===== src/rtl/result_mux_pipe_if.sv =====
// Channel-select / round-robin request bus and the 2-deep result stream it feeds.
interface result_mux_pipe_if #(
    parameter int unsigned WIDTH  = 32,
    parameter int unsigned NUM_IN = 16,
    parameter int unsigned SEL_W  = 4
) ();
    logic [NUM_IN*WIDTH-1:0] in_data;
    logic                    mode;
    logic [SEL_W-1:0]        sel;
    logic                    in_valid;
    logic [NUM_IN-1:0]       req;
    logic                    in_ready;
    logic [NUM_IN-1:0]       gnt;
    logic [WIDTH-1:0]        out_data;
    logic [SEL_W-1:0]        out_ch;
    logic [1:0]              out_flags;
    logic                    out_valid;
    logic                    out_ready;

    modport master (
        output in_data, mode, sel, in_valid, req, out_ready,
        input  in_ready, gnt, out_data, out_ch, out_flags, out_valid
    );

    modport slave (
        input  in_data, mode, sel, in_valid, req, out_ready,
        output in_ready, gnt, out_data, out_ch, out_flags, out_valid
    );
endinterface


===== src/rtl/result_mux_pipe.sv =====
// Selects one input channel (direct index or round-robin) and buffers
// {data, channel, flags} in a 2-entry output FIFO whose head drives out_*.
module result_mux_pipe #(
    parameter int unsigned WIDTH  = 32,
    parameter int unsigned NUM_IN = 16,
    parameter int unsigned SEL_W  = 4
) (
    input logic clk,
    input logic rst,
    result_mux_pipe_if.slave bus
);
    logic [1:0]        count;
    logic [SEL_W-1:0]  rr_ptr;
    logic [WIDTH-1:0]  tail_data;
    logic [SEL_W-1:0]  tail_ch;
    logic [1:0]        tail_flags;

    logic              hi_found, lo_found;
    logic [SEL_W-1:0]  hi_idx, lo_idx, rr_idx, acc_idx, rr_ptr_nxt;
    logic [WIDTH-1:0]  acc_data;
    logic [1:0]        acc_flags;
    logic [NUM_IN-1:0] gnt_nxt;
    logic              accept, rr_acc, pop;

    assign bus.in_ready = (count < 2'd2);

    // Lowest requesting channel at/above rr_ptr, falling back to lowest overall (wrap).
    always_comb begin
        hi_found = 1'b0;
        lo_found = 1'b0;
        hi_idx   = '0;
        lo_idx   = '0;
        for (int k = NUM_IN - 1; k >= 0; k--) begin
            if (bus.req[k]) begin
                if (SEL_W'(k) >= rr_ptr) begin
                    hi_found = 1'b1;
                    hi_idx   = SEL_W'(k);
                end
                lo_found = 1'b1;
                lo_idx   = SEL_W'(k);
            end
        end
        rr_idx = hi_found ? hi_idx : lo_idx;
    end

    assign acc_idx    = bus.mode ? rr_idx : bus.sel;
    assign accept     = bus.in_ready && (bus.mode ? lo_found : bus.in_valid);
    assign rr_acc     = accept && bus.mode;
    assign pop        = bus.out_valid && bus.out_ready;
    assign rr_ptr_nxt = (rr_idx == SEL_W'(NUM_IN - 1)) ? '0 : rr_idx + SEL_W'(1);

    // Shared channel mux; indices past NUM_IN read as zero.
    always_comb begin
        acc_data = '0;
        gnt_nxt  = '0;
        for (int k = 0; k < NUM_IN; k++) begin
            if (acc_idx == SEL_W'(k)) begin
                acc_data   = bus.in_data[k*WIDTH +: WIDTH];
                gnt_nxt[k] = 1'b1;
            end
        end
        acc_flags = {acc_data[WIDTH-1], acc_data == '0};
    end

    // Head register is the visible output; tail only holds the second entry.
    always_ff @(posedge clk or posedge rst) begin
        if (rst) begin
            count         <= '0;
            rr_ptr        <= '0;
            bus.gnt       <= '0;
            bus.out_data  <= '0;
            bus.out_ch    <= '0;
            bus.out_flags <= '0;
            bus.out_valid <= 1'b0;
            tail_data     <= '0;
            tail_ch       <= '0;
            tail_flags    <= '0;
        end else begin
            bus.gnt <= rr_acc ? gnt_nxt : '0;
            if (rr_acc) rr_ptr <= rr_ptr_nxt;
            case (count)
                2'd0: begin
                    if (accept) begin
                        bus.out_data  <= acc_data;
                        bus.out_ch    <= acc_idx;
                        bus.out_flags <= acc_flags;
                        bus.out_valid <= 1'b1;
                        count         <= 2'd1;
                    end
                end
                2'd1: begin
                    if (accept && pop) begin
                        bus.out_data  <= acc_data;
                        bus.out_ch    <= acc_idx;
                        bus.out_flags <= acc_flags;
                    end else if (accept) begin
                        tail_data  <= acc_data;
                        tail_ch    <= acc_idx;
                        tail_flags <= acc_flags;
                        count      <= 2'd2;
                    end else if (pop) begin
                        bus.out_valid <= 1'b0;
                        count         <= 2'd0;
                    end
                end
                2'd2: begin
                    if (pop) begin
                        bus.out_data  <= tail_data;
                        bus.out_ch    <= tail_ch;
                        bus.out_flags <= tail_flags;
                        count         <= 2'd1;
                    end
                end
                default: begin
                    bus.out_valid <= 1'b0;
                    count         <= 2'd0;
                end
            endcase
        end
    end
endmodule


===== src/flat_wrapper.sv =====
// flat-port wrapper written by rule: the top's interface ports become plain ports
module result_mux_pipe_flat 
#(
    parameter int unsigned WIDTH  = 32,
    parameter int unsigned NUM_IN = 16,
    parameter int unsigned SEL_W  = 4
)
  (clk, rst, bus_in_data, bus_mode, bus_sel, bus_in_valid, bus_req, bus_out_ready, bus_in_ready, bus_gnt, bus_out_data, bus_out_ch, bus_out_flags, bus_out_valid);
  result_mux_pipe_if #(.WIDTH(WIDTH), .NUM_IN(NUM_IN), .SEL_W(SEL_W)) bus_i ();
  input logic clk;
  input logic rst;
  input wire logic [$bits(bus_i.in_data)-1:0] bus_in_data;
  input wire logic [$bits(bus_i.mode)-1:0] bus_mode;
  input wire logic [$bits(bus_i.sel)-1:0] bus_sel;
  input wire logic [$bits(bus_i.in_valid)-1:0] bus_in_valid;
  input wire logic [$bits(bus_i.req)-1:0] bus_req;
  input wire logic [$bits(bus_i.out_ready)-1:0] bus_out_ready;
  output wire logic [$bits(bus_i.in_ready)-1:0] bus_in_ready;
  output wire logic [$bits(bus_i.gnt)-1:0] bus_gnt;
  output wire logic [$bits(bus_i.out_data)-1:0] bus_out_data;
  output wire logic [$bits(bus_i.out_ch)-1:0] bus_out_ch;
  output wire logic [$bits(bus_i.out_flags)-1:0] bus_out_flags;
  output wire logic [$bits(bus_i.out_valid)-1:0] bus_out_valid;
  assign bus_i.in_data = bus_in_data;
  assign bus_i.mode = bus_mode;
  assign bus_i.sel = bus_sel;
  assign bus_i.in_valid = bus_in_valid;
  assign bus_i.req = bus_req;
  assign bus_i.out_ready = bus_out_ready;
  assign bus_in_ready = bus_i.in_ready;
  assign bus_gnt = bus_i.gnt;
  assign bus_out_data = bus_i.out_data;
  assign bus_out_ch = bus_i.out_ch;
  assign bus_out_flags = bus_i.out_flags;
  assign bus_out_valid = bus_i.out_valid;
  result_mux_pipe #(.WIDTH(WIDTH), .NUM_IN(NUM_IN), .SEL_W(SEL_W)) u_core (.clk(clk), .rst(rst), .bus(bus_i));
endmodule

===== config.mk =====
export PLATFORM = asap7
export DESIGN_NAME = result_mux_pipe_flat
export DESIGN_NICKNAME = d
export VERILOG_FILES = /design/src/rtl/result_mux_pipe_if.sv /design/src/rtl/result_mux_pipe.sv /design/src/flat_wrapper.sv
export SDC_FILE = /design/constraint.sdc
export NUM_CORES = 1
export LEC_CHECK = 0
export ABC_AREA = 1
export BUFFER_PORTS_ARGS = -buffer_cell BUFx2_ASAP7_75t_R
export CAP_MARGIN = 20
export CELL_PAD_IN_SITES_DETAIL_PLACEMENT = 0
export CELL_PAD_IN_SITES_GLOBAL_PLACEMENT = 1
export CORE_UTILIZATION = 37
export CORNER = TC
export DETAILED_ROUTE_END_ITERATION = 12
export PLACE_DENSITY_LB_ADDON = 0.05
export SLEW_MARGIN = 20
export SYNTH_ARGS = -nofsm -noshare
export SYNTH_HDL_FRONTEND = slang
export SYNTH_SLANG_ARGS = --single-unit

===== constraint.sdc =====
# times in ps, capacitances in fF
create_clock -name clk -period 740 [get_ports clk]
set_input_delay 185 -clock clk [delete_from_list [all_inputs] [get_ports clk]]
set_output_delay 185 -clock clk [all_outputs]
set_load 0.5 [all_outputs]

===== asap7_excerpts/config.mk =====
# From asap7/config.mk (excerpt)
# The design's config.mk overrides what is set with ?=.
export DONT_USE_CELLS          = *x1p*_ASAP7* *xp*_ASAP7*
export DONT_USE_CELLS          += SDF* ICG*
export MIN_ROUTING_LAYER       ?= M2
export MIN_CLK_ROUTING_LAYER   ?= M4
export MAX_ROUTING_LAYER       ?= M7

===== asap7_excerpts/tech.lef =====
# From asap7/lef/asap7_tech_1x_201209.lef (excerpt)
LAYER M1
  TYPE ROUTING ;
  DIRECTION VERTICAL ;
  PITCH 0.036 ;
  WIDTH 0.018 ;
END M1
LAYER M2
  TYPE ROUTING ;
  DIRECTION HORIZONTAL ;
  WIDTH 0.018 ;
  PITCH 0.045 0.036 ;
END M2
LAYER M3
  TYPE ROUTING ;
  DIRECTION VERTICAL ;
  PITCH 0.036 ;
  WIDTH 0.018 ;
END M3
LAYER M4
  TYPE ROUTING ;
  DIRECTION HORIZONTAL ;
  PITCH 0.048 ;
  WIDTH 0.024 ;
END M4
LAYER M5
  TYPE ROUTING ;
  DIRECTION VERTICAL ;
  PITCH 0.048 ;
  WIDTH 0.024 ;
END M5
LAYER M6
  TYPE ROUTING ;
  DIRECTION HORIZONTAL ;
  PITCH 0.064 ;
  WIDTH 0.032 ;
END M6
LAYER M7
  TYPE ROUTING ;
  DIRECTION VERTICAL ;
  PITCH 0.064 ;
  WIDTH 0.032 ;
  TYPE ROUTING ;
  DIRECTION VERTICAL ;
END M7
# From asap7/lef/asap7sc7p5t_28_R_1x_220121a.lef (excerpt)
SITE asap7sc7p5t
  CLASS CORE ;
  SIZE 0.054 BY 0.270 ;
END asap7sc7p5t

===== asap7_excerpts/setRC.tcl =====
# From asap7/setRC.tcl (excerpt)
# Resistance in kohm and capacitance in fF, per um of wire. Final timing uses extracted values instead.
set_layer_rc -layer M2 -resistance 4.62311E-02 -capacitance 1.84542E-01
set_layer_rc -layer M3 -resistance 3.63251E-02 -capacitance 1.53955E-01
set_layer_rc -layer M4 -resistance 2.03083E-02 -capacitance 1.89434E-01
set_layer_rc -layer M5 -resistance 1.93005E-02 -capacitance 1.71593E-01
set_layer_rc -layer M6 -resistance 1.18619E-02 -capacitance 1.76146E-01
set_layer_rc -layer M7 -resistance 1.25311E-02 -capacitance 1.47030E-01
set_wire_rc -signal -resistance 3.23151E-02 -capacitance 1.73323E-01
set_wire_rc -clock -resistance 5.13971E-02 -capacitance 1.44549E-01

===== asap7_excerpts/cells.lib =====
/* An excerpt, not the whole library; the values are those that the flow read. Cells: for some kinds
   of gate, the type with the most instances after synthesis of the first run. It also covers part
   of the worst setup path after layout of the first run. Some of that path's arcs have their delay
   table, with only the index points near the path's slews and loads. Of an arc's conditions, only
   those that set its delay on the path are kept. Further tables are examples, with their first few
   index points only. Units and nominal conditions, the same in each file, are given once. Other
   cells, attributes and tables are omitted. */
/* asap7/lib/NLDM/asap7sc7p5t_AO_RVT_TT_nldm_211120.lib.gz */
library (asap7sc7p5t_AO_RVT_TT_nldm_211120) {
  delay_model : table_lookup;
  capacitive_load_unit (1,ff);
  leakage_power_unit : "1pW";
  time_unit : "1ps";
  voltage_unit : "1V";
  nom_temperature : 25;
  nom_voltage : 0.7;
  operating_conditions (PVT_0P7V_25C) {
    process : 1;
    temperature : 25;
    voltage : 0.7;
  }
  lu_table_template (delay_template_7x7_x1) {
    variable_1 : input_net_transition;
    variable_2 : total_output_net_capacitance;
  }
  power_lut_template (power_template_7x7_x1) {
    variable_1 : input_transition_time;
    variable_2 : total_output_net_capacitance;
  }
  cell (AO21x1_ASAP7_75t_R) {
    area : 0.08748;
    leakage_power () {
      value : 121.333;
    }
    pin (Y) {
      direction : output;
      function : "(A1 * A2) + (B)";
      timing () {
        related_pin : "B";
        timing_sense : positive_unate;
        timing_type : combinational;
        when : "(!A1 * A2)";
        cell_fall (delay_template_7x7_x1) {
          index_1 ("5, 10, 20, 40");
          index_2 ("1.44, 2.88");
          values ( \
            "23.8612, 29.1279", \
            "25.1099, 30.3734", \
            "27.6486, 32.9208", \
            "32.0751, 37.433" \
          );
        }
      }
      internal_power () {
        related_pin : "B";
        when : "(!A1 * !A2)";
        rise_power (power_template_7x7_x1) {
          index_1 ("5, 10, 20");
          index_2 ("0.72, 1.44");
          values ( \
            "0.101072, 0.105126", \
            "0.096912, 0.100737", \
            "0.092836, 0.0960597" \
          );
        }
      }
    }
    pin (A1) {
      direction : input;
      capacitance : 0.556025;
    }
    pin (A2) {
      direction : input;
      capacitance : 0.57002;
    }
    pin (B) {
      direction : input;
      capacitance : 0.570737;
    }
  }
}
/* asap7/lib/NLDM/asap7sc7p5t_INVBUF_RVT_TT_nldm_220122.lib.gz */
library (asap7sc7p5t_INVBUF_RVT_TT_nldm_211120) {
  cell (INVx1_ASAP7_75t_R) {
    area : 0.04374;
    leakage_power () {
      value : 51.1588;
    }
    pin (Y) {
      direction : output;
      function : "!A";
    }
    pin (A) {
      direction : input;
      capacitance : 0.619928;
    }
  }
}
/* asap7/lib/NLDM/asap7sc7p5t_OA_RVT_TT_nldm_211120.lib.gz */
library (asap7sc7p5t_OA_RVT_TT_nldm_211120) {
  lu_table_template (delay_template_7x7_x1) {
    variable_1 : input_net_transition;
    variable_2 : total_output_net_capacitance;
  }
  cell (OAI21x1_ASAP7_75t_R) {
    area : 0.11664;
    pin (Y) {
      direction : output;
      function : "(!A1 * !A2) + (!B)";
      timing () {
        related_pin : "A2";
        timing_sense : negative_unate;
        timing_type : combinational;
        cell_rise (delay_template_7x7_x1) {
          index_1 ("10, 20, 40");
          index_2 ("1.44, 2.88");
          values ( \
            "14.5349, 20.1832", \
            "17.2087, 22.8561", \
            "21.4119, 27.9083" \
          );
        }
      }
    }
    pin (A1) {
      direction : input;
      capacitance : 1.1124;
    }
    pin (A2) {
      direction : input;
      capacitance : 0.952497;
    }
    pin (B) {
      direction : input;
      capacitance : 1.25069;
    }
  }
}
/* asap7/lib/NLDM/asap7sc7p5t_SIMPLE_RVT_TT_nldm_211120.lib.gz */
library (asap7sc7p5t_SIMPLE_RVT_TT_nldm_211120) {
  lu_table_template (delay_template_7x7_x1) {
    variable_1 : input_net_transition;
    variable_2 : total_output_net_capacitance;
  }
  power_lut_template (power_template_7x7_x1) {
    variable_1 : input_transition_time;
    variable_2 : total_output_net_capacitance;
  }
  cell (AND3x1_ASAP7_75t_R) {
    area : 0.08748;
    pin (Y) {
      direction : output;
      function : "(A * B * C)";
      timing () {
        related_pin : "A";
        timing_sense : positive_unate;
        timing_type : combinational;
        cell_rise (delay_template_7x7_x1) {
          index_1 ("40, 80");
          index_2 ("0.72, 1.44");
          values ( \
            "30.938, 34.7693", \
            "37.527, 41.366" \
          );
        }
      }
    }
    pin (A) {
      direction : input;
      capacitance : 0.589755;
    }
    pin (B) {
      direction : input;
      capacitance : 0.553015;
    }
    pin (C) {
      direction : input;
      capacitance : 0.55229;
    }
  }
  cell (NAND2x1_ASAP7_75t_R) {
    area : 0.08748;
    leakage_power () {
      value : 91.2355;
    }
    pin (Y) {
      direction : output;
      function : "(!A) + (!B)";
      timing () {
        related_pin : "B";
        timing_sense : negative_unate;
        timing_type : combinational;
        cell_rise (delay_template_7x7_x1) {
          index_1 ("10, 20, 40");
          index_2 ("0.72, 1.44, 2.88, 5.76, 11.52");
          values ( \
            "10.162, 13.1686, 19.0423, 30.5922, 53.3917", \
            "13.3084, 16.7799, 22.6515, 34.1504, 57.0868", \
            "17.7759, 22.5123, 29.8862, 41.8162, 64.6018" \
          );
        }
      }
      internal_power () {
        related_pin : "B";
        rise_power (power_template_7x7_x1) {
          index_1 ("5, 10");
          index_2 ("0.72, 1.44, 2.88");
          values ( \
            "0.193895, 0.201608, 0.207855", \
            "0.186267, 0.19231, 0.1993" \
          );
        }
      }
    }
    pin (A) {
      direction : input;
      capacitance : 0.990183;
    }
    pin (B) {
      direction : input;
      capacitance : 0.990331;
    }
  }
  cell (NOR2x1_ASAP7_75t_R) {
    area : 0.08748;
    leakage_power () {
      value : 82.0628;
    }
    pin (Y) {
      direction : output;
      function : "(!A * !B)";
    }
    pin (A) {
      direction : input;
      capacitance : 1.00136;
    }
    pin (B) {
      direction : input;
      capacitance : 1.01718;
    }
  }
  cell (NOR2x2_ASAP7_75t_R) {
    area : 0.1458;
    pin (Y) {
      direction : output;
      function : "(!A * !B)";
      timing () {
        related_pin : "A";
        timing_sense : negative_unate;
        timing_type : combinational;
        cell_fall (delay_template_7x7_x1) {
          index_1 ("5, 10, 20");
          index_2 ("2.88, 5.76, 11.52");
          values ( \
            "11.2455, 16.0231, 25.4734", \
            "12.9059, 17.7242, 27.2258", \
            "16.426, 21.2654, 30.7164" \
          );
        }
      }
    }
    pin (A) {
      direction : input;
      capacitance : 1.93079;
    }
    pin (B) {
      direction : input;
      capacitance : 2.05083;
    }
  }
}

Use of the excerpt's cells after synthesis of the first run
{ "synth_cells_by_type": {"columns": ["cell_type", "count", "area_um2"], "rows": [
  ["INVx1", 266, 11.635],
  ["AO21x1", 184, 16.096],
  ["NAND2x1", 148, 12.947],
  ["NOR2x1", 141, 12.335],
  ["OAI21x1", 128, 14.930],
  ["AND3x1", 30, 2.624],
  ["NOR2x2", 7, 1.021],
  ["types not in the excerpt (31)", 613, 97.876],
  ["total", 1517, 169.463]
]} }

Worst setup path after layout of the first run, arc by arc
Extracted parasitics: loads include the wires, and delays are computed at the effective capacitance, not at the whole load.
{ "layout_path_start": {"path_type": "input to register", "port_arrival_ps": 185.0} }
{ "layout_arcs": {"columns": ["cell_type", "pins", "edge_in_out", "wire_delay_in_ps", "input_transition_ps", "output_load_fF", "arc_delay_ps"], "rows": [
  ["BUFx2", "A -> Y", "rise -> rise", 0.0, 0.1, 1.32, 15.1],
  ["INVx1", "A -> Y", "rise -> fall", 0.0, 10.1, 1.94, 11.8],
  ["AO21x1", "B -> Y", "fall -> fall", 0.1, 15.9, 2.43, 30.2],
  ["NAND2x1", "B -> Y", "fall -> rise", 0.2, 22.1, 3.40, 25.1],
  ["NOR2x1", "B -> Y", "rise -> fall", 0.8, 37.7, 1.89, 21.0],
  ["INVx2", "A -> Y", "fall -> rise", 0.1, 22.6, 2.64, 14.8],
  ["NOR2x2", "A -> Y", "rise -> fall", 0.2, 17.2, 2.97, 15.5],
  ["AOI21x1", "A2 -> Y", "fall -> rise", 0.2, 17.1, 1.26, 15.6],
  ["AND2x2", "B -> Y", "rise -> rise", 0.1, 19.2, 2.02, 25.2],
  ["INVx1", "A -> Y", "rise -> fall", 0.2, 14.5, 0.99, 9.8],
  ["OAI21x1", "A2 -> Y", "fall -> rise", 0.1, 10.6, 1.82, 16.1],
  ["AOI21x1", "A2 -> Y", "rise -> fall", 0.2, 23.9, 7.63, 31.6],
  ["(+3 left out)", null, null, null, null, null, null],
  ["AND3x1", "A -> Y", "rise -> rise", 4.4, 41.4, 1.07, 33.0],
  ["AOI211x1", "C -> Y", "rise -> fall", 0.1, 16.4, 2.30, 16.7],
  ["AOI21x1", "A1 -> Y", "fall -> rise", 0.5, 43.2, 2.37, 25.0],
  ["NOR3x1", "A -> Y", "rise -> fall", 0.4, 31.3, 2.17, 21.7],
  ["OAI21x1", "A2 -> Y", "fall -> rise", 0.5, 25.5, 1.48, 18.5],
  ["AOI21x1", "A2 -> Y", "rise -> fall", 0.2, 22.5, 3.78, 20.3],
  ["NAND2x1", "A -> Y", "fall -> rise", 1.3, 31.0, 1.13, 20.8],
  ["NOR2x1", "A -> Y", "rise -> fall", 0.1, 21.3, 1.10, 15.4],
  ["NAND2x1", "B -> Y", "fall -> rise", 0.1, 15.3, 1.43, 14.9],
  ["NOR2x1", "B -> Y", "rise -> fall", 0.2, 20.2, 2.30, 17.8],
  ["AOI21x1", "A1 -> Y", "fall -> rise", 0.2, 22.2, 1.08, 15.2],
  ["OAI21x1", "A2 -> Y", "rise -> fall", 0.1, 37.5, 0.78, 13.9]
]} }
{ "layout_capture": {"arrival_time_ps": 759.6, "t_required_ps": 792.6, "path_slack_ps": 33.0} }

==> results of run 1 <==
-- stage by stage --
step | total power, mW | setup slack (ps) | TNS (ps) | std cells
floorplan | 1.07 | 41.2 | 0 | 1613
global placement | 1.37 | -12.4 | -19.1 | 2406
detailed placement | 1.38 | -17.7 | -30.1 | 2406
CTS | 1.49 | 43.7 | 0 | 2422
global route | 1.55 | 13.3 | 0 | 2424
finish | 1.49 | 33.0 | 0 | 2424
-- layer usage --
layer / part of all wire (%) / GRT usage [%] / vias to the layer above
M1: - / - / 6418
M4: 16 / 10.1 / 360
M6: 0.24 / 0.190 / 12
M3: 40 / 26.2 / 1465
M7: 0.055 / 0 / -
M5: 8.1 / 7.26 / 20
M2: 35 / 33.5 / 9105
-- synthesized netlist by cell type --
library cell / count / share of area [%]
AOI211x1: 3 / 0.31
OR4x1: 1 / 0.060
BUFx4f: 1 / 0.069
NAND2x2: 4 / 0.34
INVx2: 7 / 0.24
NOR2x1: 141 / 7.3
BUFx2: 73 / 3.1
AND2x2: 42 / 2.2
AO31x2: 1 / 0.14
OA211x2: 3 / 0.21
OAI22x1: 27 / 2.3
BUFx3: 14 / 0.72
AO221x1: 30 / 2.6
OA21x2: 45 / 2.7
AOI21x1: 87 / 6.0
AND3x1: 30 / 1.5
BUFx6f: 3 / 0.26
TIEHIx1: 1 / 0.026
XOR2x2: 2 / 0.19
OR2x2: 1 / 0.052
AND4x1: 6 / 0.36
AOI22x1: 3 / 0.26
XNOR2x2: 1 / 0.095
OAI21x1: 128 / 8.8
INVx3: 1 / 0.043
DFFASRHQNx1: 97 / 22
AO22x1: 25 / 1.9
NOR2x2: 7 / 0.60
NAND2x1: 148 / 7.6
OR3x1: 25 / 1.3
NAND3x1: 66 / 6.2
NAND3x2: 2 / 0.34
BUFx5: 1 / 0.069
AO21x1: 184 / 9.5
INVx1: 266 / 6.9
NOR3x1: 38 / 3.6
INVx4: 1 / 0.052
AOI221x1: 2 / 0.24
-- registers in the layout, indices dropped and copies added (netlist names) --
name	count
u_core.bus.gnt	16
u_core.bus.out_ch	4
u_core.bus.out_data	31
u_core.bus.out_flags	2
u_core.bus.out_valid	1
u_core.count	2
u_core.rr_ptr	4
u_core.tail_ch	4
u_core.tail_data	32
u_core.tail_flags	1
-- power groups by stage --
stage	clock (mW)	combinational [mW]	sequential, mW
2_1_floorplan	0	0.787	0.285
3_3_place_gp	0	1.07	0.297
3_5_place_dp	0	1.08	0.297
4_1_cts	0.117	1.08	0.293
5_1_grt	0.122	1.13	0.297
6_report	0.117	1.08	0.293
-- worst max-delay path, stage by stage --
cell,delay (ps)
BUFx2,15
INVx1,12
AO21x1,30
NAND2x1,25
NOR2x1,21
INVx2,15
NOR2x2,16
AOI21x1,16
AND2x2,25
INVx1,10
OAI21x1,16
AOI21x1,32
BUFx3,40
AOI21x1,24
BUFx6f,33
AND3x1,33
AOI211x1,17
AOI21x1,25
NOR3x1,22
OAI21x1,19
AOI21x1,20
NAND2x1,21
NOR2x1,15
NAND2x1,15
NOR2x1,18
AOI21x1,15
OAI21x1,14
-- kinds of logic after synthesis --
logic type,Yosys count
compound gates,538
simple gates,511
buf+inv,367
flops,97
xor+xnor,3
other cells,1
-- final cells by class --
cell class                      instances  share of cell area (%)
Clock inverter                          4                   0.265
Clock buffer                           12                   0.876
Sequential cell                        97                    15.9
Tie cell                               97                    1.83
Timing Repair Buffer                  731                    24.9
Tap cell                              156                    1.97
Inverter                              275                    5.29
Multi-Input combinational cell       1052                    48.9
-- worst paths after layout --
kind                                                       end  slack, ps  cells after the start
max                        u_core.bus.out_flags[0]$_DFFE_PP0P_         33                     27
min                         u_core.bus.out_data[0]$_DFFE_PP0P_         56                      1
max reg2reg                u_core.bus.out_flags[0]$_DFFE_PP0P_         38                     27
min reg2reg                 u_core.bus.out_data[0]$_DFFE_PP0P_         56                      1
max in group asynchronous         u_core.rr_ptr[1]$_DFFE_PP0P_        506                      4
min in group asynchronous      u_core.tail_data[5]$_DFFE_PP0P_        125                      2
==> flow_metrics.tcl, run 1 <==
set metrics [dict create \
    die_area_um2 548 \
    firstDrtPassIters 4 \
    insertion_delay_ps 59 \
    switchingPower_mw 0.711 \
    clk_pin_slew_ps 20 \
    grt_pass1_wl_mm 10.3 \
    period_share_pct 95.5 \
    switching_share_pct 47.7 \
    reg2reg_from "u_core.rr_ptr[3]$_DFFE_PP0P_" \
    routabilityCongestion 0.631 \
    syn_to_final_growth_pct 36.5 \
    route.m4.wl_mm 1.15 \
    totalWireLength_mm 7.22 \
    cap_violations 0 \
    cts-root-buf "BUFx8" \
    cts_tree "built" \
    ys_ff_latch 97 \
    critical_path_class "in2reg" \
    cts_buffer_depth 2 \
    endpoint_kind "flip-flop" \
    synth_cell_types 38 \
    seqPwrFrac_pct 19.6 \
    comb_power_share_pct 72.5 \
    synthAdderAreaFrac_pct 0 \
    cts_resized 0 \
    mostFrequentLayoutCell "BUFx2" \
    max_slew_margin_pct 29.8 \
    netlist_instances 1517 \
    synth_compound_area_share_pct 35.0 \
    startpoint_type "primary input" \
    io_buffer_count 592 \
    vias 17400 \
    max-vdd-ir-drop_mv 2.32 \
    cts_made_buffers 9 \
    wl_m2_mm 2.55 \
    final_core_util_pct 51.5 \
    cp.required_ps 793 \
    final_cell_mix "BUFx2 (593), INVx1 (264), AO21x1 (184)" \
    outcome "complete, no violations" \
    hpwl_mm 6.27 \
    worstMarginPinSlew_ps 225 \
    fill_cells 2705 \
    fmax_mhz 1410 \
    grt_max_degree 68 \
    finalSetupViolCount 0 \
    seq_area_frac_synth_pct 21.7 \
    rsz0062_at_grt "false" \
    pin_count 593 \
    synth_xor_area_share_pct 0.284 \
    synth_comb_area_leader "compound AO/OA/AOI/OAI gates" \
    clkPwrFrac_pct 7.9 \
    crit_start "bus_req[12]" \
    critPathArrivalTime_ps 760 \
    place_area_um2 228 \
    grt.overflow.total 0 \
    synth_warnings 1 \
    die_h_um 23.4 \
    drc 0 \
    clock_skew_ps 4.61 \
    seqCellArea_um2 36.8 \
    drtIter0Drc 363 \
    min_path_type "reg2reg" \
    nets 2800 \
    cts_setup_buffers 0 \
    grt_pass1_vias 16100 \
    leakagePower_nw 190 \
    htreeDepth 3 \
    p_per_area_nw_per_um2 6450 \
    hp-start "u_core.bus.out_data[0]$_DFFE_PP0P_" \
    drtAntennaViolNets 0 \
    slew_violations 0 \
    drive_gt1_share_pct 38.2 \
    viasPerCell 7.17 \
    start_util_pct 37.7 \
    cts_hold_buf 0 \
    syn_area_um2 169 \
    multiInputGateArea_um2 113 \
    yosys.area_share.simple_pct 31.5 \
    hold_violations 0 \
    rows 78 \
    worstPathMaxFanout 14 \
    hold_slack_ps 56.0 \
    wl_per_cell_um 2.98 \
    postLayoutCellArea_um2 231 \
    die_w_um 23.4 \
    core_um2 449 \
    intPower_mw 0.781 \
    grt_usage_pct 15.5 \
    avgSynthCellArea_um2 0.112 \
    cts_sinks 97 \
    diodes 0 \
    min_period_ps 707 \
    m3_length_mm 2.91 \
]
Note: power is estimated with default switching activity, not from simulation.
==> run 2, diff against run 1 <==
--- a/config.mk
+++ b/config.mk
@@ -10,10 +10,10 @@
 export CAP_MARGIN = 20
 export CELL_PAD_IN_SITES_DETAIL_PLACEMENT = 0
 export CELL_PAD_IN_SITES_GLOBAL_PLACEMENT = 1
-export CORE_UTILIZATION = 37
+export CORE_UTILIZATION = 33
 export CORNER = TC
 export DETAILED_ROUTE_END_ITERATION = 12
-export PLACE_DENSITY_LB_ADDON = 0.05
+export PLACE_DENSITY = 0.86
 export SLEW_MARGIN = 20
 export SYNTH_ARGS = -nofsm -noshare
 export SYNTH_HDL_FRONTEND = slang
==> constraint.sdc (replaced) <==
# times in ps, capacitances in fF
create_clock -name clk -period 611 [get_ports clk]
set_input_delay 152.75 -clock clk [delete_from_list [all_inputs] [get_ports clk]]
set_output_delay 152.75 -clock clk [all_outputs]
set_load 0.5 [all_outputs]
==> run 2 against run 1 <==
The flow now finishes with violations (setup timing). Clock skew rose by 1.3 ps. Core utilization decreased by 1.6 points. Clock power is 25% higher. First-iteration DRC count shrank 17%. Routed wire length increased by 1.7%. Critical endpoint unchanged. Global-route usage shrank 1.4 points.
==> flow_metrics.tcl, run 2 (synthesis gave the netlist of run 1 again) <==
set metrics [dict create \
    max-vdd-ir-drop_mv 2.41 \
    die_h_um 24.7 \
    wl_m2_mm 2.45 \
    startpoint_type "primary input" \
    clk_pin_slew_ps 25 \
    htreeDepth 3 \
    critPathMaxStageDelay_ps 33 \
    die_w_um 24.7 \
    drtAntennaViolNets 0 \
    grt_pass1_wl_mm 10.3 \
    drtIter0Drc 303 \
    totalWireLength_mm 7.34 \
    failed_checks "setup timing" \
    die_area_um2 608 \
    io_buffer_count 592 \
    critPathArrivalTime_ps 694 \
    grt_max_degree 75 \
    totalPowerFinal_mw 1.99 \
    vias 18300 \
    finalSetupViolCount 7 \
    cts_sinks 97 \
    worstMarginPinSlew_ps 133 \
    nets 2942 \
    grt_use_m4_pct 6.88 \
    syn_to_final_growth_pct 49.3 \
    min_path_type "reg2reg" \
    routabilityCongestion 0.630 \
    fin_ws_ps -30.4 \
    viasPerCell 7.11 \
    largest_reg_flops 32 \
    crit_family "simple AND/OR/NAND/NOR gates" \
    min_period_ps 641 \
    crit_slowest_cell "NOR2x2" \
    hpwl_mm 6.22 \
    route.m4.wl_mm 1.10 \
    hold_slack_ps 56.2 \
    insertion_delay_ps 62 \
    drc 0 \
    pin_count 593 \
    outcome "finished with violations" \
    top_register "u_core.tail_data" \
    rsz0062_at_grt "true" \
    worstPathMaxFanout 6 \
    cp.required_ps 664 \
    hp-start "u_core.bus.out_data[11]$_DFFE_PP0P_" \
    clock_skew_ps 5.93 \
    m3_usage_pct 26.0 \
    diodes 0 \
    grt_pass1_vias 17000 \
    fmax_mhz 1560 \
    hold_violations 0 \
    p_per_area_nw_per_um2 7860 \
    worst-path-buf-inv 5 \
    core_um2 507 \
    top_regs "u_core.tail_data (32), u_core.bus.out_data (31), u_core.bus.gnt (16)" \
    mostFrequentLayoutCell "BUFx2" \
    m3_length_mm 3.21 \
    endpoint_kind "flip-flop" \
    wl_per_cell_um 2.85 \
    firstDrtPassIters 5 \
    m2_usage_pct 30.0 \
    fill_cells 2672 \
    dpl.cell_count 2503 \
    cap_violations 0 \
    start_util_pct 33.4 \
    grt_usage_pct 14.0 \
    leakagePower_nw 226 \
    cts_made_buffers 9 \
    crit_start "bus_req[1]" \
    reg2reg_from "u_core.rr_ptr[0]$_DFFE_PP0P_" \
    top_usage_layer "M2" \
    cts-root-buf "BUFx8" \
    rows 83 \
    crit_path_frequent_cell "NOR2x1" \
    period_share_pct 105 \
    final_cell_mix "BUFx2 (590), INVx1 (250), BUFx3 (195)" \
    max_slew_margin_pct 58.3 \
    cts_tree "built" \
    critical_path_class "in2reg" \
    slew_violations 0 \
    final_cells 2576 \
    drive_gt1_share_pct 44.0 \
    cts_buffer_depth 2 \
    grt.overflow.total 0 \
]
## run 2: cell count changes in the layout (fill, tap and decap cells not counted), sizes merged
cell / change
BUF: +139
INV: +2
CKINVDC: +1
## run 2: worst paths after layout
path,endpoint,slack (ps),cells past startpoint
min in group asynchronous,u_core.bus.out_data[1]$_DFFE_PP0P_,98,2
worst max register to register,u_core.bus.out_flags[0]$_DFFE_PP0P_,-29,26
worst min register to register,u_core.bus.out_data[11]$_DFFE_PP0P_,56,1
max in group asynchronous,u_core.tail_data[17]$_DFFE_PP0P_,409,4
worst max-delay path,u_core.bus.out_flags[0]$_DFFE_PP0P_,-30,28
worst min-delay path,u_core.bus.out_data[11]$_DFFE_PP0P_,56,1
## run 2: report_power, final
group	internal, mW	switching, mW
clock	0.0605	0.0856
sequential	0.289	0.0579
combinational	0.705	0.791
## run 2: final cells by class
cell class	count	area, um^2	share of cell area [%]
multi-input combinational	1052	117	46.3
timing repair buffer	873	74.6	29.5
sequential	97	36.8	14.5
inverter	275	12.5	4.96
tap	166	4.84	1.91
tie	97	4.24	1.68
clock buffer	9	1.57	0.622
clock inverter	7	1.28	0.507
## run 2: timing repair
item,4_1_cts,5_1_grt
hold buffers,0,0
setup buffers,37,17
pin swaps,103,75
cloned,3,2
setup endpoints to repair,4,38
resized for setup,49,37
## run 2: routing by layer
metal	vias to the layer above	part of all wire, %
M6	0	0.068
M3	1672	44
M5	8	7.9
M1	6684	-
M4	382	15
M7	-	0
M2	9568	33
## run 2: worst reg2reg max path, stage by stage, from the launching register on
cell	delay, ps
DFFASRHQNx1	80
NAND2x1	38
BUFx3	26
AOI21x1	16
NOR2x2	15
NAND2x1	12
NOR2x1	20
AND3x4	35
AOI22x1	16
AOI21x1	34
NOR2x2	26
BUFx12f	25
INVx4	21
NOR2x2	20
BUFx6f	25
NAND2x1	13
AND3x1	28
AOI21x1	16
OAI21x1	23
NAND3x1	19
AOI21x1	21
NAND2x1	17
NOR2x1	15
NAND2x1	13
NOR2x1	19
AOI21x1	13
OAI21x1	16
## run 2: through the flow
step                util, %  worst slack [ps]  cell area (um^2)  setup TNS, ps
detailed placement     47.0             -94.6               238          -3090
CTS                    49.1             -14.1               249          -31.2
global route           49.9             -44.7               253           -358
global placement       47.0             -94.7               238          -2890
floorplan                 -             -43.5               175           -148
finish                 49.9             -30.4               253          -73.3
==> run 3, diff against run 2 <==
--- a/config.mk
+++ b/config.mk
@@ -14,6 +14,7 @@
 export CORNER = TC
 export DETAILED_ROUTE_END_ITERATION = 12
 export PLACE_DENSITY = 0.86
+export REMOVE_ABC_BUFFERS = 1
 export SLEW_MARGIN = 20
 export SYNTH_ARGS = -nofsm -noshare
 export SYNTH_HDL_FRONTEND = slang
==> run 3 against run 2 <==
The flow still finishes with violations (setup timing). Non-clock buffer count fell by 10. Sequential share of layout area rose by 0.19 points. Total power fell by 1.3%. Highest routed layer unchanged. Clock power fell by 3%. Die area did not move. Largest cell class unchanged.
==> flow_metrics.tcl, run 3 (synthesis gave the netlist of run 1 again) <==
set metrics [dict create \
    cts_hold_buf 0 \
    firstDrtPassIters 4 \
    drc 0 \
    outcome "finished with violations" \
    cts_tree "built" \
    critical_path_class "in2reg" \
    crit_path_frequent_cell "AOI21x1" \
    routabilityCongestion 0.655 \
    cts_made_buffers 9 \
    cp.required_ps 653 \
    diodes 0 \
    final_cell_mix "BUFx2 (588), INVx1 (256), BUFx3 (196)" \
    wl_per_cell_um 2.81 \
    nets 2933 \
    top_register "u_core.tail_data" \
    insertion_delay_ps 61 \
    totalWireLength_mm 7.22 \
    p_per_area_nw_per_um2 7860 \
    worstMarginPinSlew_ps 217 \
    mostFrequentLayoutCell "BUFx2" \
    cts-root-buf "BUFx8" \
    min_path_type "reg2reg" \
    hpwl_mm 6.00 \
    multiInputGateArea_um2 116 \
    grt_max_degree 65 \
    clock_skew_ps 5.14 \
    grt.overflow.total 0 \
    worst-path-buf-inv 6 \
    period_share_pct 104 \
    htreeDepth 3 \
    crit_family "simple AND/OR/NAND/NOR gates" \
    totalPowerFinal_mw 1.96 \
    viasPerCell 7.11 \
    core_um2 507 \
    grt_usage_pct 14.0 \
    cts_buffer_depth 2 \
    pin_count 593 \
    postLayoutCellArea_um2 250 \
    critPathArrivalTime_ps 680 \
    rsz0062_at_grt "true" \
    max-vdd-ir-drop_mv 2.47 \
    fin_ws_ps -26.8 \
    fill_cells 2667 \
    fmax_mhz 1570 \
    hold_slack_ps 55.4 \
    die_w_um 24.7 \
    failed_checks "setup timing" \
    start_util_pct 33.4 \
    place_area_um2 235 \
    finalSetupViolCount 2 \
    grt_pass1_wl_mm 10.3 \
    drive_gt1_share_pct 43.1 \
    leakagePower_nw 220 \
    startpoint_type "primary input" \
    critPathMaxStageDelay_ps 33 \
    final_core_util_pct 49.3 \
    cts_sinks 97 \
    dpl_worst_slack_ps -103 \
    slew_violations 0 \
    syn_to_final_growth_pct 47.4 \
    reg2reg_from "u_core.rr_ptr[1]$_DFFE_PP0P_" \
    grt_pass1_vias 17400 \
    worstPathMaxFanout 6 \
    rows 83 \
    endpoint_kind "flip-flop" \
    hp-start "u_core.bus.out_data[28]$_DFFE_PP0P_" \
    drtAntennaViolNets 0 \
    cap_violations 0 \
    crit_start "bus_req[1]" \
    largest_reg_flops 32 \
    io_buffer_count 592 \
    drtIter0Drc 313 \
    vias 18300 \
    seqCellArea_um2 36.8 \
    clk_pin_slew_ps 20 \
    min_period_ps 638 \
    crit_slowest_cell "AND3x4" \
    top_regs "u_core.tail_data (32), u_core.bus.out_data (31), u_core.bus.gnt (16)" \
    die_area_um2 608 \
    max_slew_margin_pct 32.2 \
    hold_violations 0 \
    die_h_um 24.7 \
]
[run 3: worst paths after layout]
path                                                       end  slack, ps  cells after the start
max in group asynchronous  u_core.bus.out_flags[0]$_DFFE_PP0P_        353                      3
hold reg to reg            u_core.bus.out_data[28]$_DFFE_PP0P_         55                      1
hold / removal             u_core.bus.out_data[28]$_DFFE_PP0P_         55                      1
setup reg to reg           u_core.bus.out_flags[0]$_DFFE_PP0P_        -23                     29
setup / recovery           u_core.bus.out_flags[0]$_DFFE_PP0P_        -27                     29
min in group asynchronous   u_core.bus.out_data[7]$_DFFE_PP0P_        134                      2
[run 3: layer usage]
layer  global-route usage, %  wire length [um]
M6                         0                 1
M4                      6.98              1110
M2                      28.1              2250
M7                         0                 0
M5                      7.37               652
M3                      26.5              3210
[run 3: stage by stage]
step | TNS [ps] | cells
after detailed placement | -3551 | 2485
after global routing | -225 | 2567
after CTS | -31.4 | 2554
after floorplan | -13560 | 1521
after global placement | -3240 | 2485
final | -44.5 | 2567
[run 3: cell type report]
cell class,instances,area share (%)
Inverter,275,4.97
Timing Repair Buffer,863,29.0
Clock inverter,5,0.292
Clock buffer,11,0.770
Multi-Input combinational cell,1053,46.6
Tap cell,166,1.94
Sequential cell,97,14.7
Tie cell,97,1.70
[run 3: what timing repair did]
| action | in CTS | in global routing |
|---|---|---|
| pin swaps | 75 | 47 |
| setup buffers | 45 | 18 |
| setup endpoints to repair | 15 | 40 |
| gates cloned | 8 | 1 |
| resized for setup | 74 | 13 |
[run 3: power by group]
group | internal (mW) | switching (mW) | total (mW)
Sequential | 0.289 | 0.0573 | 0.347
Clock | 0.0668 | 0.0751 | 0.142
Combinational | 0.691 | 0.783 | 1.47
